## config.mk

```make
export PLATFORM = asap7
export DESIGN_NAME = parity_frame_rx_flat
export DESIGN_NICKNAME = d
export VERILOG_FILES = /design/src/rtl/parity_frame_rx_if.sv /design/src/rtl/parity_frame_rx.sv /design/src/flat_wrapper.sv
export SDC_FILE = /design/constraint.sdc
export NUM_CORES = 1
export LEC_CHECK = 0
export BUFFER_PORTS_ARGS = -buffer_cell BUFx2_ASAP7_75t_R
export CORE_MARGIN = 1
export CORE_UTILIZATION = 62
export CORNER = TC
export CTS_BUF_LIST = BUFx16f_ASAP7_75t_R
export DETAILED_ROUTE_END_ITERATION = 8
export GPL_ROUTABILITY_DRIVEN = 0
export PLACE_DENSITY_LB_ADDON = 0.05
export SKIP_CTS_REPAIR_TIMING = 1
export SLEW_MARGIN = 20
export SYNTH_ARGS = -nofsm -noshare
export SYNTH_HDL_FRONTEND = slang
export SYNTH_SLANG_ARGS = --single-unit
```

## constraint.sdc

```tcl
# times in ps, capacitances in fF
create_clock -name clk -period 665 [get_ports clk]
set_clock_uncertainty 20 [all_clocks]
set_input_delay 0 -clock clk [delete_from_list [all_inputs] [get_ports clk]]
set_output_delay 0 -clock clk [all_outputs]
set_load 2 [all_outputs]
```

## src/rtl/parity_frame_rx_if.sv

```systemverilog
// Link-side and word-side signals of the XOR-parity frame receiver.
// The master modport is the link sampler/consumer side; the slave modport is the receiver.
interface parity_frame_rx_if #(
    parameter int DATA_W = 8
);
    logic              bit_vld;
    logic              bit_in;
    logic [DATA_W-1:0] data_out;
    logic              data_vld;
    logic              parity_err;
    logic              frame_err;
    logic              busy;

    modport master (
        output bit_vld,
        output bit_in,
        input  data_out,
        input  data_vld,
        input  parity_err,
        input  frame_err,
        input  busy
    );

    modport slave (
        input  bit_vld,
        input  bit_in,
        output data_out,
        output data_vld,
        output parity_err,
        output frame_err,
        output busy
    );
endinterface

```

## src/rtl/parity_frame_rx.sv

```systemverilog
// Receiver for start / DATA_W data bits (LSB first) / XOR parity / stop frames.
// Produces registered one-cycle strobes after the stop bit is sampled.
module parity_frame_rx #(
    parameter int DATA_W     = 8,
    parameter int PARITY_ODD = 0
) (
    input  logic             clk,
    input  logic             rst,
    parity_frame_rx_if.slave bus
);
    localparam int CNT_W = $clog2(DATA_W + 1);
    localparam logic [CNT_W-1:0] LAST_BIT = CNT_W'(DATA_W - 1);
    localparam logic ODD = (PARITY_ODD != 0);

    typedef enum logic [1:0] {
        IDLE,
        DATA,
        PARITY,
        STOP
    } state_t;

    state_t            state_reg, state_next;
    logic [CNT_W-1:0]  cnt_reg, cnt_next;
    logic [DATA_W-1:0] shift_reg, shift_next;
    logic              acc_reg, acc_next;
    logic              perr_reg, perr_next;
    logic [DATA_W-1:0] data_out_reg, data_out_next;
    logic              data_vld_reg, data_vld_next;
    logic              parity_err_reg, parity_err_next;
    logic              frame_err_reg, frame_err_next;

    always_ff @(posedge clk) begin
        if (rst) begin
            state_reg      <= IDLE;
            cnt_reg        <= '0;
            shift_reg      <= '0;
            acc_reg        <= 1'b0;
            perr_reg       <= 1'b0;
            data_out_reg   <= '0;
            data_vld_reg   <= 1'b0;
            parity_err_reg <= 1'b0;
            frame_err_reg  <= 1'b0;
        end else begin
            state_reg      <= state_next;
            cnt_reg        <= cnt_next;
            shift_reg      <= shift_next;
            acc_reg        <= acc_next;
            perr_reg       <= perr_next;
            data_out_reg   <= data_out_next;
            data_vld_reg   <= data_vld_next;
            parity_err_reg <= parity_err_next;
            frame_err_reg  <= frame_err_next;
        end
    end

    always_comb begin
        state_next      = state_reg;
        cnt_next        = cnt_reg;
        shift_next      = shift_reg;
        acc_next        = acc_reg;
        perr_next       = perr_reg;
        data_out_next   = data_out_reg;
        // Strobes always fall back to 0, even on cycles without a qualified bit.
        data_vld_next   = 1'b0;
        parity_err_next = 1'b0;
        frame_err_next  = 1'b0;

        if (bus.bit_vld) begin
            unique case (state_reg)
                IDLE: begin
                    if (!bus.bit_in) begin
                        state_next = DATA;
                        cnt_next   = '0;
                        shift_next = '0;
                        acc_next   = 1'b0;
                    end
                end
                DATA: begin
                    // Counter doubles as the bit position, so bit k lands in data bit k.
                    shift_next[cnt_reg] = bus.bit_in;
                    acc_next            = acc_reg ^ bus.bit_in;
                    cnt_next            = cnt_reg + CNT_W'(1);
                    if (cnt_reg == LAST_BIT) begin
                        state_next = PARITY;
                    end
                end
                PARITY: begin
                    perr_next  = acc_reg ^ bus.bit_in ^ ODD;
                    state_next = STOP;
                end
                STOP: begin
                    if (bus.bit_in) begin
                        data_out_next   = shift_reg;
                        data_vld_next   = 1'b1;
                        parity_err_next = perr_reg;
                    end else begin
                        frame_err_next  = 1'b1;
                    end
                    state_next = IDLE;
                end
                default: state_next = IDLE;
            endcase
        end
    end

    assign bus.data_out   = data_out_reg;
    assign bus.data_vld   = data_vld_reg;
    assign bus.parity_err = parity_err_reg;
    assign bus.frame_err  = frame_err_reg;
    assign bus.busy       = (state_reg != IDLE);
endmodule

```

## src/flat_wrapper.sv

```systemverilog
// flat-port wrapper written by rule: the top's interface ports become plain ports
module parity_frame_rx_flat 
#(
    parameter int DATA_W     = 8,
    parameter int PARITY_ODD = 0
)
  (clk, rst, bus_bit_vld, bus_bit_in, bus_data_out, bus_data_vld, bus_parity_err, bus_frame_err, bus_busy);
  parity_frame_rx_if #(.DATA_W(DATA_W)) bus_i ();
  input  logic clk;
  input  logic rst;
  input wire logic [$bits(bus_i.bit_vld)-1:0] bus_bit_vld;
  input wire logic [$bits(bus_i.bit_in)-1:0] bus_bit_in;
  output wire logic [$bits(bus_i.data_out)-1:0] bus_data_out;
  output wire logic [$bits(bus_i.data_vld)-1:0] bus_data_vld;
  output wire logic [$bits(bus_i.parity_err)-1:0] bus_parity_err;
  output wire logic [$bits(bus_i.frame_err)-1:0] bus_frame_err;
  output wire logic [$bits(bus_i.busy)-1:0] bus_busy;
  assign bus_i.bit_vld = bus_bit_vld;
  assign bus_i.bit_in = bus_bit_in;
  assign bus_data_out = bus_i.data_out;
  assign bus_data_vld = bus_i.data_vld;
  assign bus_parity_err = bus_i.parity_err;
  assign bus_frame_err = bus_i.frame_err;
  assign bus_busy = bus_i.busy;
  parity_frame_rx #(.DATA_W(DATA_W), .PARITY_ODD(PARITY_ODD)) u_core (.clk(clk), .rst(rst), .bus(bus_i));
endmodule
```

# Word-level counts from Yosys, hierarchy flattened
# Cells that the tools add are included.
op_classes:
  order_cmp: 2
  reduce_logical: 10
  mux: 14
  eq_ne: 6
  n_addsub: 1
  n_bitwise: 4
ops:
  columns: ["cell", "count"]
  rows:
  - ["case mux 8 bit (2 select lines)", 1]
  - ["AND reduction 3 bit", 3]
  - ["bitwise mux 8 bit", 1]
  - ["2-to-1 mux 8 bit", 1]
  - ["case mux 2 bit (4 select lines)", 1]
  - ["case mux 4 bit (2 select lines)", 1]
  - ["adder 4 x 1 -> 4 bit, second input constant", 1]
  - ["equality test 2 bit, second input constant", 2]
  - ["equality test 4 x 3 -> 1 bit, second input constant", 1]
  - [">= comparator 4 x 1 -> 1 bit, second input constant", 1]
  - ["less-than comparator 4 bit, second input constant", 1]
  - ["2-to-1 mux 1 bit", 4]
  - ["2-to-1 mux 2 bit", 2]
  - ["2-to-1 mux 4 bit", 1]
  - ["nonzero test 2 bit", 2]
  - ["OR reduction 4 bit", 1]
  - ["demux 1 bit (select 3 bit)", 1]
  - ["inverter 1 bit", 3]
  - ["OR reduction 3 bit", 1]
  - ["equality test 2 x 1 -> 1 bit, second input constant", 1]
  - ["zero test 2 bit", 1]
  - ["!= test 2 x 1 -> 1 bit, second input constant", 1]
  - ["!= test 2 bit, second input constant", 1]
  - ["case mux 1 bit (2 select lines)", 1]
  - ["other kinds (3)", 3]
word_totals:
  input_bits: 4
  wordCells: 46
  output_inout_bits: 12
  reg_bits: 27

# Longest topological paths before layout
# Gate-level depths: netlist of the first run.
depth:
  word_depth: 6
  mapped_depth: 6
  depth_no_buf: 4

# Worst setup path after synthesis of the first run
# OpenSTA, ideal clock, no wires.
synth_path:
  kind: "register to register"
  start: "register u_core.state_reg[0]"
  end: "register u_core.cnt_reg[3]"
  period_less_slack_ps: 235.9
  slack_ps: 429.1
  path_stages_with_launch: 7
  n_path_buf: 2
  setup_ps: 20.8
  t_arrival_ps: 195.1
  t_required_ps: 624.2
  cell_sequence: "DFFHQNx1 -> BUFx12f -> OR2x4 -> BUFx2 -> AO21x1 -> AO21x1 -> OAI21x1"
synth_between:
  elab_chain_cells: 3
  word_cells_on_any_way: 6
  cone_classes: "2 x eq/ne; 1 x mux; 3 x reduce/logical"
synth_lines:
  columns: ["item", "line", "text"]
  rows:
  - ["start: declaration", "parity_frame_rx.sv:22", "state_t state_reg, state_next;"]
  - ["start signal: assignment", "parity_frame_rx.sv:44", "state_reg <= state_next;"]
  - ["equality test 2 x 1 -> 1 bit / zero test 2 bit (equally long branches)", "parity_frame_rx.sv:69", "unique case (state_reg)"]
  - ["nonzero test 2 bit (no line) / != test 2 bit (equally long branches)", null, null]
  - ["AND reduction 3 bit (no line)", null, null]
  - ["end signal: assignment", "parity_frame_rx.sv:45", "cnt_reg <= cnt_next;"]
  - ["end: declaration", "parity_frame_rx.sv:23", "logic [CNT_W-1:0] cnt_reg, cnt_next;"]
# Parallel ways exist; a longest one is shown, timed or not.
# A chain may end at the register's enable or synchronous reset.

# Final worst setup path of the first run
layout_path:
  start: "register u_core.state_reg[0]"
  end: "register u_core.shift_reg[3]"
layout_between:
  elab_chain_cells: 3
  word_cells_on_any_way: 6
  cone_classes: "2 x eq/ne; 1 x mux; 3 x reduce/logical"
layout_lines:
  columns: ["item", "line", "text"]
  rows:
  - ["equality test 2 x 1 -> 1 bit / zero test 2 bit (equally long branches)", "parity_frame_rx.sv:69", null]
  - ["nonzero test 2 bit (no line) / != test 2 bit (equally long branches)", null, null]
  - ["AND reduction 3 bit (no line)", null, null]
  - ["end signal: assignment", "parity_frame_rx.sv:46", "shift_reg <= shift_next;"]
  - ["end: declaration", "parity_frame_rx.sv:24", "logic [DATA_W-1:0] shift_reg, shift_next;"]
# Parallel ways exist; a longest one is shown, timed or not.

==> results of run 1 <==
==> cells in the final DEF, fill, tap and decap left out <==
master,netlist,layout
INVx8,1,1
AO221x1,1,1
AND4x1,9,9
OR2x4,1,1
AO21x1,8,8
AOI21x1,1,1
AND5x1,2,2
AND3x1,5,5
AO32x1,3,3
OAI21x1,3,3
OR4x2,1,1
INVx3,1,1
BUFx16f,0,3
AND4x2,1,1
INVx1,24,25
NOR2x1,5,5
NAND2x1,17,17
BUFx2,5,20
OR2x2,2,2
OA211x2,12,12
OR4x1,3,3
DFFHQNx1,27,27
INVx4,1,1
XOR2x2,1,1
AND2x2,5,5
OAI22x1,5,5
OR3x1,4,4
OA21x2,6,6
==> worst max-delay path: stages (launching register included) <==
cell,delay [ps]
DFFHQNx1,92
NAND2x1,43
AO21x1,51
OAI21x1,18
AO32x1,32
==> metrics by stage <==
stage | total power (µW) | worst slack [ps] | utilization | cell area (µm²) | cells
after floorplan | 59.9 | 429 | - | 20.3 | 162
after global placement | 59.4 | 408 | 0.692 | 21.2 | 204
after detailed placement | 59.5 | 406 | 0.692 | 21.2 | 204
after CTS | 107 | 405 | 0.725 | 22.2 | 208
after global routing | 109 | 394 | 0.737 | 22.6 | 213
final | 107 | 401 | 0.737 | 22.6 | 213
==> power by group <==
part	internal, µW	leakage, µW	switching (µW)
Combinational	4.02	0.0136	4.77
Sequential	49.1	0.00592	1.03
Clock	31.6	0.00156	16.5
==> area by class of cell <==
class                   count  area (µm²)  share of cell area
flip-flops and latches     27        7.87               0.349
well taps                  40        1.17              0.0517
clock inverters             1      0.0437             0.00194
multi-input cells          95        9.70               0.430
repair buffers             20        1.46              0.0646
clock buffers               3       0.962              0.0427
inverters                  27        1.36              0.0601
==> path summary, 6_finish.rpt <==
check | cells past startpoint | endpoint | startpoint | slack, ps
hold reg to reg | 1 | u_core.shift_reg[2] | u_core.shift_reg[2] | 35
setup / recovery | 4 | u_core.shift_reg[3] | u_core.state_reg[0] | 401
hold / removal | 4 | u_core.bus.parity_err | rst | 1
setup reg to reg | 4 | u_core.shift_reg[3] | u_core.state_reg[0] | 401
==> Yosys cell counts, drive strengths merged <==
cell,number,area [µm²]
AND2,5,0.437
OR4,4,0.423
AOI21,1,0.117
NAND2,17,1.49
INV,27,1.36
BUF,13,1.39
OR2,3,0.292
AO21,8,0.700
AND3,5,0.437
OA211,12,1.40
XOR2,1,0.160
AO32,3,0.350
OR3,4,0.350
OA21,6,0.612
OAI22,5,0.729
AND4,10,1.04
NOR2,5,0.437
DFFHQN,27,7.87
AND5,2,0.233
AO221,1,0.146
OAI21,3,0.350
==> cells by family (layout without fill, tap and decap cells) <==
kind of cell	Yosys count	after routing	synth area share
buffers and inverters	40	51	0.135
XOR/XNOR	1	1	0.00790
AO/OA/AOI/OAI	39	39	0.217
AND/OR/NAND/NOR	55	55	0.253
flip-flops	27	27	0.388
==> metal layers <==
metal	up-vias	GRT usage	wire length (µm)
M1	574	-	-
M2	724	0.167	129
M3	63	0.137	161
M4	7	0.0182	26
M5	0	0.0165	5
M6	0	0	0
M7	-	0	0
==> summary.md, run 1 <==
| Metric | Value |
|---|---|
| Status | complete, no violations |
| LEAKAGE | 0.0211 µW |
| H-tree depth reported by CTS | 1 |
| CTS tree | done |
| Initial DRC Count | 38 |
| Fin. max-slew vios | 0 |
| Synth warnings | 1 |
| First-pass detailed-route iteration total | 2 |
| Row cnt | 20 |
| Worst-Skew Late Latency | 37 ps |
| CP max FO | 8 |
| Slew @ Worst Pin | 110 ps |
| Synth Net Count | 166 |
| Share of post-route cells with drive strength above 1 | 0.318 |
| Crit path capture type | flip-flop |
| Vias per cell | 6.42 |
| Initial Utilization | 0.663 |
| Fillcell total | 157 |
| Drt total wl | 322 µm |
| Relative slew slack | 0.656 |
| Startpoint types | flip-flop |
| Maxcap violations | 0 |
| Via count | 1368 |
| IO buf count | 15 |
| Count of final setup violators | 0 |
| RSZ-0062 raised after global routing | false |
| Synth Register Bits | 27 |
| Largest net degree at the start of global routing | 20 |
| Die width | 7.72 µm |
| Post-synthesis cell count | 162 |
| First-pass GRT wire length | 553 µm |
| Maximum buffer depth of the clock tree | 2 |
| Post-layout net count | 178 |
| Min-Delay Path Class | input pin to flip-flop |
| WP data arrival | 276 ps |
| Clk sinks | 27 |
| Core ar. | 30.6 µm² |
| Drt wl/cell | 1.51 µm |
| Hpwl dp | 225 µm |
| Post-synthesis cell area | 20.3 µm² |
| Synth Area per Inst | 0.125 µm² |
| Yosys cell types | 31 |
| Final Hold Vio Count | 0 |
| Tcrit/Tclk final | 0.398 |
| Power density cells | 4740 nW/µm² |
| GRT overflow | 0 |
| Die Area | 59.6 µm² |
| Setup CP Type | flip-flop to flip-flop |
| Worst hold margin | 1.15 ps |
| Final min period | 264 ps |
| Setup TNS | 0 ps |
| Sequential area share after synthesis | 0.388 |
| Clock tree root buffer cell | BUFx16f |
| Remaining DRCs | 0 |
| GRT Overall Usage | 0.0695 |
| Post-DRT Antenna Nets | 0 |
| Die H | 7.72 µm |
| Critical Path RT | 676 ps |
| Layout Area Growth over Synthesis | 11.1% |
| N_diodes | 0 |
| Peak VDD IR | 5.06 mV |
| CTS Buf Count | 3 |
| F_max | 3780 MHz |
| Clock transition at path regs | 12 ps |
| Vias in the first global route | 1264 |
| # IOs | 16 |
(Power assumes the default switching activity.)
==> run 2: changes to the inputs <==
CORE_UTILIZATION = 52   (was 62)
clock period = 220 ps   (was 665 ps; I/O delays follow)
==> run 2 against run 1 <==
Net effect:
- the run now ends with negative hold slack, negative setup slack unresolved
- core utilization down 5.4 points
- final cell count increased by 13%
- worst setup slack lost 400 ps
- die area rose by 14%
- highest routed layer unchanged
- combinational power rose to 4.1 times the previous value
- fmax is 19% higher
- worst hold slack worse by 2.6 ps
- critical path depth grew 1
- wire length is 15% higher
- non-clock buffer count up 23
- via count rose by 11%
==> summary.md, run 2 (synthesized netlist as in run 1, its figures left out) <==
| Metric | Value |
|---|---|
| Commonest non-fill, non-tap cells in the layout | DFFHQNx1, INVx1, BUFx3, BUFx2, NAND2x1 |
| Wl on M2 | 142 µm |
| IO buf count | 15 |
| Min-Delay Path Class | input pin to flip-flop |
| Relative slew slack | 0.855 |
| Dpl cells | 225 |
| Routed wl M4 | 35 µm |
| Power density cells | 13200 nW/µm² |
| Failing checks | negative hold slack, negative setup slack |
| Final Hold Vio Count | 2 |
| Fin. max-slew vios | 0 |
| Row cnt | 22 |
| Crit path cell chain | BUFx6f -> INVx8 -> AND4x2 -> NAND2x1 -> OA211x2 |
| Hpwl dp | 256 µm |
| Critical Path RT | 232 ps |
| Setup CP Type | flip-flop to flip-flop |
| CP max FO | 7 |
| Tcrit/Tclk final | 1.01 |
| Slew @ Worst Pin | 46.5 ps |
| Remaining DRCs | 0 |
| Dpl ws | -12.6 ps |
| Crit path capture type | flip-flop |
| Die H | 8.25 µm |
| RSZ-0062 raised after global routing | true |
| Clock transition at path regs | 12 ps |
| M3 wire len | 189 µm |
| Die width | 8.25 µm |
| CP max stage cell | DFFHQNx1 |
| Largest net degree at the start of global routing | 16 |
| Peak VDD IR | 5.16 mV |
| Vias in the first global route | 1349 |
| WP data arrival | 234 ps |
| Core ar. | 36.9 µm² |
| Post-DRT Antenna Nets | 0 |
| F_max | 4510 MHz |
| Clk sinks | 27 |
| Clock tree root buffer cell | BUFx16f |
| Commonest non-fill, non-tap cell in the layout | DFFHQNx1 |
| First-pass GRT wire length | 577 µm |
| CTS tree | done |
| Initial Utilization | 0.551 |
| Final Cell Area | 25.2 µm² |
| Worst path max stage delay | 56 ps |
| Count of final setup violators | 6 |
| Drt wl/cell | 1.54 µm |
| Startpoint types | flip-flop |
| Vias per cell | 6.29 |
| First-pass detailed-route iteration total | 4 |
| N_diodes | 0 |
| Status | finished with violations |
| Layout Area Growth over Synthesis | 24.0% |
| Final min period | 222 ps |
| Maximum buffer depth of the clock tree | 2 |
| Maxcap violations | 0 |
| GRT Overall Usage | 0.0654 |
| LEAKAGE | 0.0262 µW |
| H-tree depth reported by CTS | 1 |
| Final instance count without filler cells | 241 |
| DP Area | 23.0 µm² |
| CTS Buf Count | 3 |
| # IOs | 16 |
| Worst-Skew Late Latency | 37 ps |
| Worst hold margin | -1.48 ps |
| R2R Setup Slk | -2 ps |
| Post-layout net count | 202 |
| Die Area | 68.0 µm² |
| PnR worst setup slack | -1.90 ps |
| GRT overflow | 0 |
| Share of post-route cells with drive strength above 1 | 0.416 |
| Drt total wl | 371 µm |
| Via count | 1516 |
| Initial DRC Count | 52 |
## run 2: final cells by class
cell class / count / area [µm²]
clock buffers: 3 / 0.962
clock inverters: 1 / 0.0583
fillers: 172 / 11.7
inverters: 27 / 1.36
multi-input cells: 96 / 9.93
flip-flops and latches: 27 / 7.87
well taps: 44 / 1.28
repair buffers: 43 / 3.72
## run 2: path summary, 6_finish.rpt
check        cells past startpoint                endpoint           startpoint
max                              5  u_core.bus.data_out[6]  u_core.state_reg[0]
min                              4    u_core.bus.frame_err           bus_bit_in
max reg2reg                      5  u_core.bus.data_out[6]  u_core.state_reg[0]
min reg2reg                      1     u_core.shift_reg[6]  u_core.shift_reg[6]
## run 2: report_power, final
part | internal (µW) | leakage [µW] | switching [µW]
Clock | 95.9 | 0.00159 | 51.8
Sequential | 148 | 0.00592 | 0.804
Combinational | 17.4 | 0.0187 | 18.5
Total | 262 | 0.0262 | 71.2
## run 2: critical path: cells and delay by family (launching register included)
kind                   cells  cell delay (ps)
buffers and inverters      2               37
AOI/OAI and AO/OA          1               36
DFF                        1               56
and+or+nand+nor            2               64
## run 2: per-layer routing
metal,part of all wire,track usage,up-vias
M1,-,-,625
M2,0.38,0.144,808
M3,0.51,0.136,76
M4,0.094,0.0190,7
M5,0.011,0.0174,0
M6,0,0,0
M7,0,0,-
## run 2: metrics by stage
step / utilization / hold slack [ps] / TNS, ps / total power [µW]
after floorplan: - / -4.96 / -64.9 / 181
after global placement: 0.624 / 7.94 / -53.0 / 184
after detailed placement: 0.624 / 8.34 / -100 / 184
after CTS: 0.652 / -31.9 / -82.9 / 329
after global routing: 0.683 / 1.31 / -35.0 / 338
final: 0.683 / -1.48 / -7.04 / 333
==> run 3: changes to the inputs <==
TNS_END_PERCENT = 20   (was default)
==> run 3 against run 2 <==
Net effect:
- the run ends with negative setup slack unresolved
- flip-flop and latch count unchanged
- fmax decreased by 1.5%
- sequential power barely moved
- combinational power is 6.1% lower
- clock power hardly changed
- die area unchanged
- critical endpoint unchanged
- non-clock buffer count is 3 lower
- critical path depth did not move
==> summary.md, run 3 (synthesized netlist as in run 1, its figures left out) <==
| Metric | Value |
|---|---|
| Critical Path RT | 232 ps |
| Status | finished with violations |
| Row cnt | 22 |
| CP max FO | 7 |
| Switching pwr | 69.7 µW |
| Drt total wl | 361 µm |
| CP max stage cell | DFFHQNx1 |
| Dpl cells | 225 |
| Clock tree root buffer cell | BUFx16f |
| Commonest non-fill, non-tap cell in the layout | DFFHQNx1 |
| F_max | 4440 MHz |
| Count of final setup violators | 7 |
| Sw Share | 0.211 |
| Clk sinks | 27 |
| Share of post-route cells with drive strength above 1 | 0.402 |
| Initial Utilization | 0.551 |
| Final min period | 225 ps |
| Post-layout net count | 199 |
| Remaining DRCs | 0 |
| Worst path bufs/invs | 2 |
| Dpl ws | -11.3 ps |
| Via count | 1484 |
| Pwr Total | 330 µW |
| M3 wire len | 169 µm |
| Relative slew slack | 0.810 |
| Worst-Skew Late Latency | 37 ps |
| GRT overflow | 0 |
| Commonest non-fill, non-tap cells in the layout | DFFHQNx1, INVx1, BUFx2, NAND2x1, BUFx3 |
| Final Hold Vio Count | 0 |
| Vias in the first global route | 1290 |
| Tcrit/Tclk final | 1.02 |
| IO buf count | 15 |
| PnR worst setup slack | -5.36 ps |
| Layout Area Growth over Synthesis | 22.0% |
| Failing checks | negative setup slack |
| Post-layout util | 0.672 |
| H-tree depth reported by CTS | 1 |
| Post-DRT Antenna Nets | 0 |
| Clock share of power | 0.444 |
| Maximum buffer depth of the clock tree | 2 |
| Slew @ Worst Pin | 60.9 ps |
| Maxcap violations | 0 |
| Combinational share of power | 0.102 |
| Min-Delay Path Class | input pin to flip-flop |
| Hpwl dp | 258 µm |
| GRT Overall Usage | 0.0634 |
| Peak VDD IR | 5.16 mV |
| Final instance count without filler cells | 238 |
| Die width | 8.25 µm |
| Power density cells | 13300 nW/µm² |
| Worst path max stage delay | 58 ps |
| Vias per cell | 6.24 |
| Die H | 8.25 µm |
| Fin. max-slew vios | 0 |
| Setup CP Type | flip-flop to flip-flop |
| LEAKAGE | 0.0253 µW |
| Drt wl/cell | 1.52 µm |
| CTS Buf Count | 3 |
| RSZ-0062 raised after global routing | true |
| Setup TNS | -22.8 ps |
| Initial DRC Count | 49 |
| N_diodes | 0 |
| Sequential power share | 0.454 |
| Startpoint types | flip-flop |
| Core ar. | 36.9 µm² |
| Routed wl M4 | 31 µm |
| Wl on M2 | 155 µm |
| First-pass detailed-route iteration total | 2 |
| WP data arrival | 237 ps |
| Crit path capture type | flip-flop |
| # IOs | 16 |
| CP delay by family, top | simple AND/OR/NAND/NOR gates |
| Largest net degree at the start of global routing | 15 |
| Clock transition at path regs | 12 ps |
| CTS tree | done |
| First-pass GRT wire length | 564 µm |
| Die Area | 68.0 µm² |
| Crit path cell chain | BUFx6f -> INVx8 -> AND4x2 -> NAND2x1 -> OA211x2 |
| Pint | 260 µW |
[run 3: cell count changes in the layout (fill, tap and decap cells not counted), sizes merged]
cell,delta
BUF,-3
[run 3: routing by layer]
metal | track usage | up-vias | part of all wire
M1 | - | 619 | -
M2 | 0.156 | 786 | 0.43
M3 | 0.117 | 71 | 0.47
M4 | 0.0233 | 8 | 0.086
M5 | 0.0135 | 0 | 0.014
M6 | 0 | 0 | 0
M7 | 0 | - | 0
[run 3: worst min-delay path, stage by stage]
cell and delay [ps]:
BUFx2 13, BUFx2 25, NOR2x1 11, AO21x1 20
[run 3: worst paths after layout]
kind	start	end	slack, ps	cells after the start
max	u_core.state_reg[0]	u_core.bus.data_out[6]	-5	5
min	rst	u_core.cnt_reg[1]	1	4
max reg2reg	u_core.state_reg[0]	u_core.bus.data_out[6]	-5	5
min reg2reg	u_core.shift_reg[2]	u_core.shift_reg[2]	34	1
[run 3: power groups by stage]
| stage | registers [µW] | clock network (µW) | logic [µW] |
|---|---|---|---|
| 6_report | 150 | 146 | 33.8 |
| 5_1_grt | 150 | 152 | 35.2 |
| 4_1_cts | 150 | 147 | 30.5 |
| 3_5_place_dp | 153 | 0 | 30.4 |
| 3_3_place_gp | 153 | 0 | 30.2 |
| 2_1_floorplan | 153 | 0 | 28.5 |
[run 3: final cells by class]
type	count	area, µm²
tap	44	1.28
clock buffer	3	0.962
timing repair buffer	40	3.37
fill	198	12.1
inverter	27	1.36
clock inverter	1	0.0437
multi-input combinational	96	9.89
sequential	27	7.87
[run 3: stage by stage]
step | area (µm²) | hold WS, ps
floorplan | 20.4 | -4.96
global placement | 23.0 | 8.25
detailed placement | 23.0 | 8.00
CTS | 24.0 | -32.4
global route | 24.8 | 1.65
finish | 24.8 | 1.34
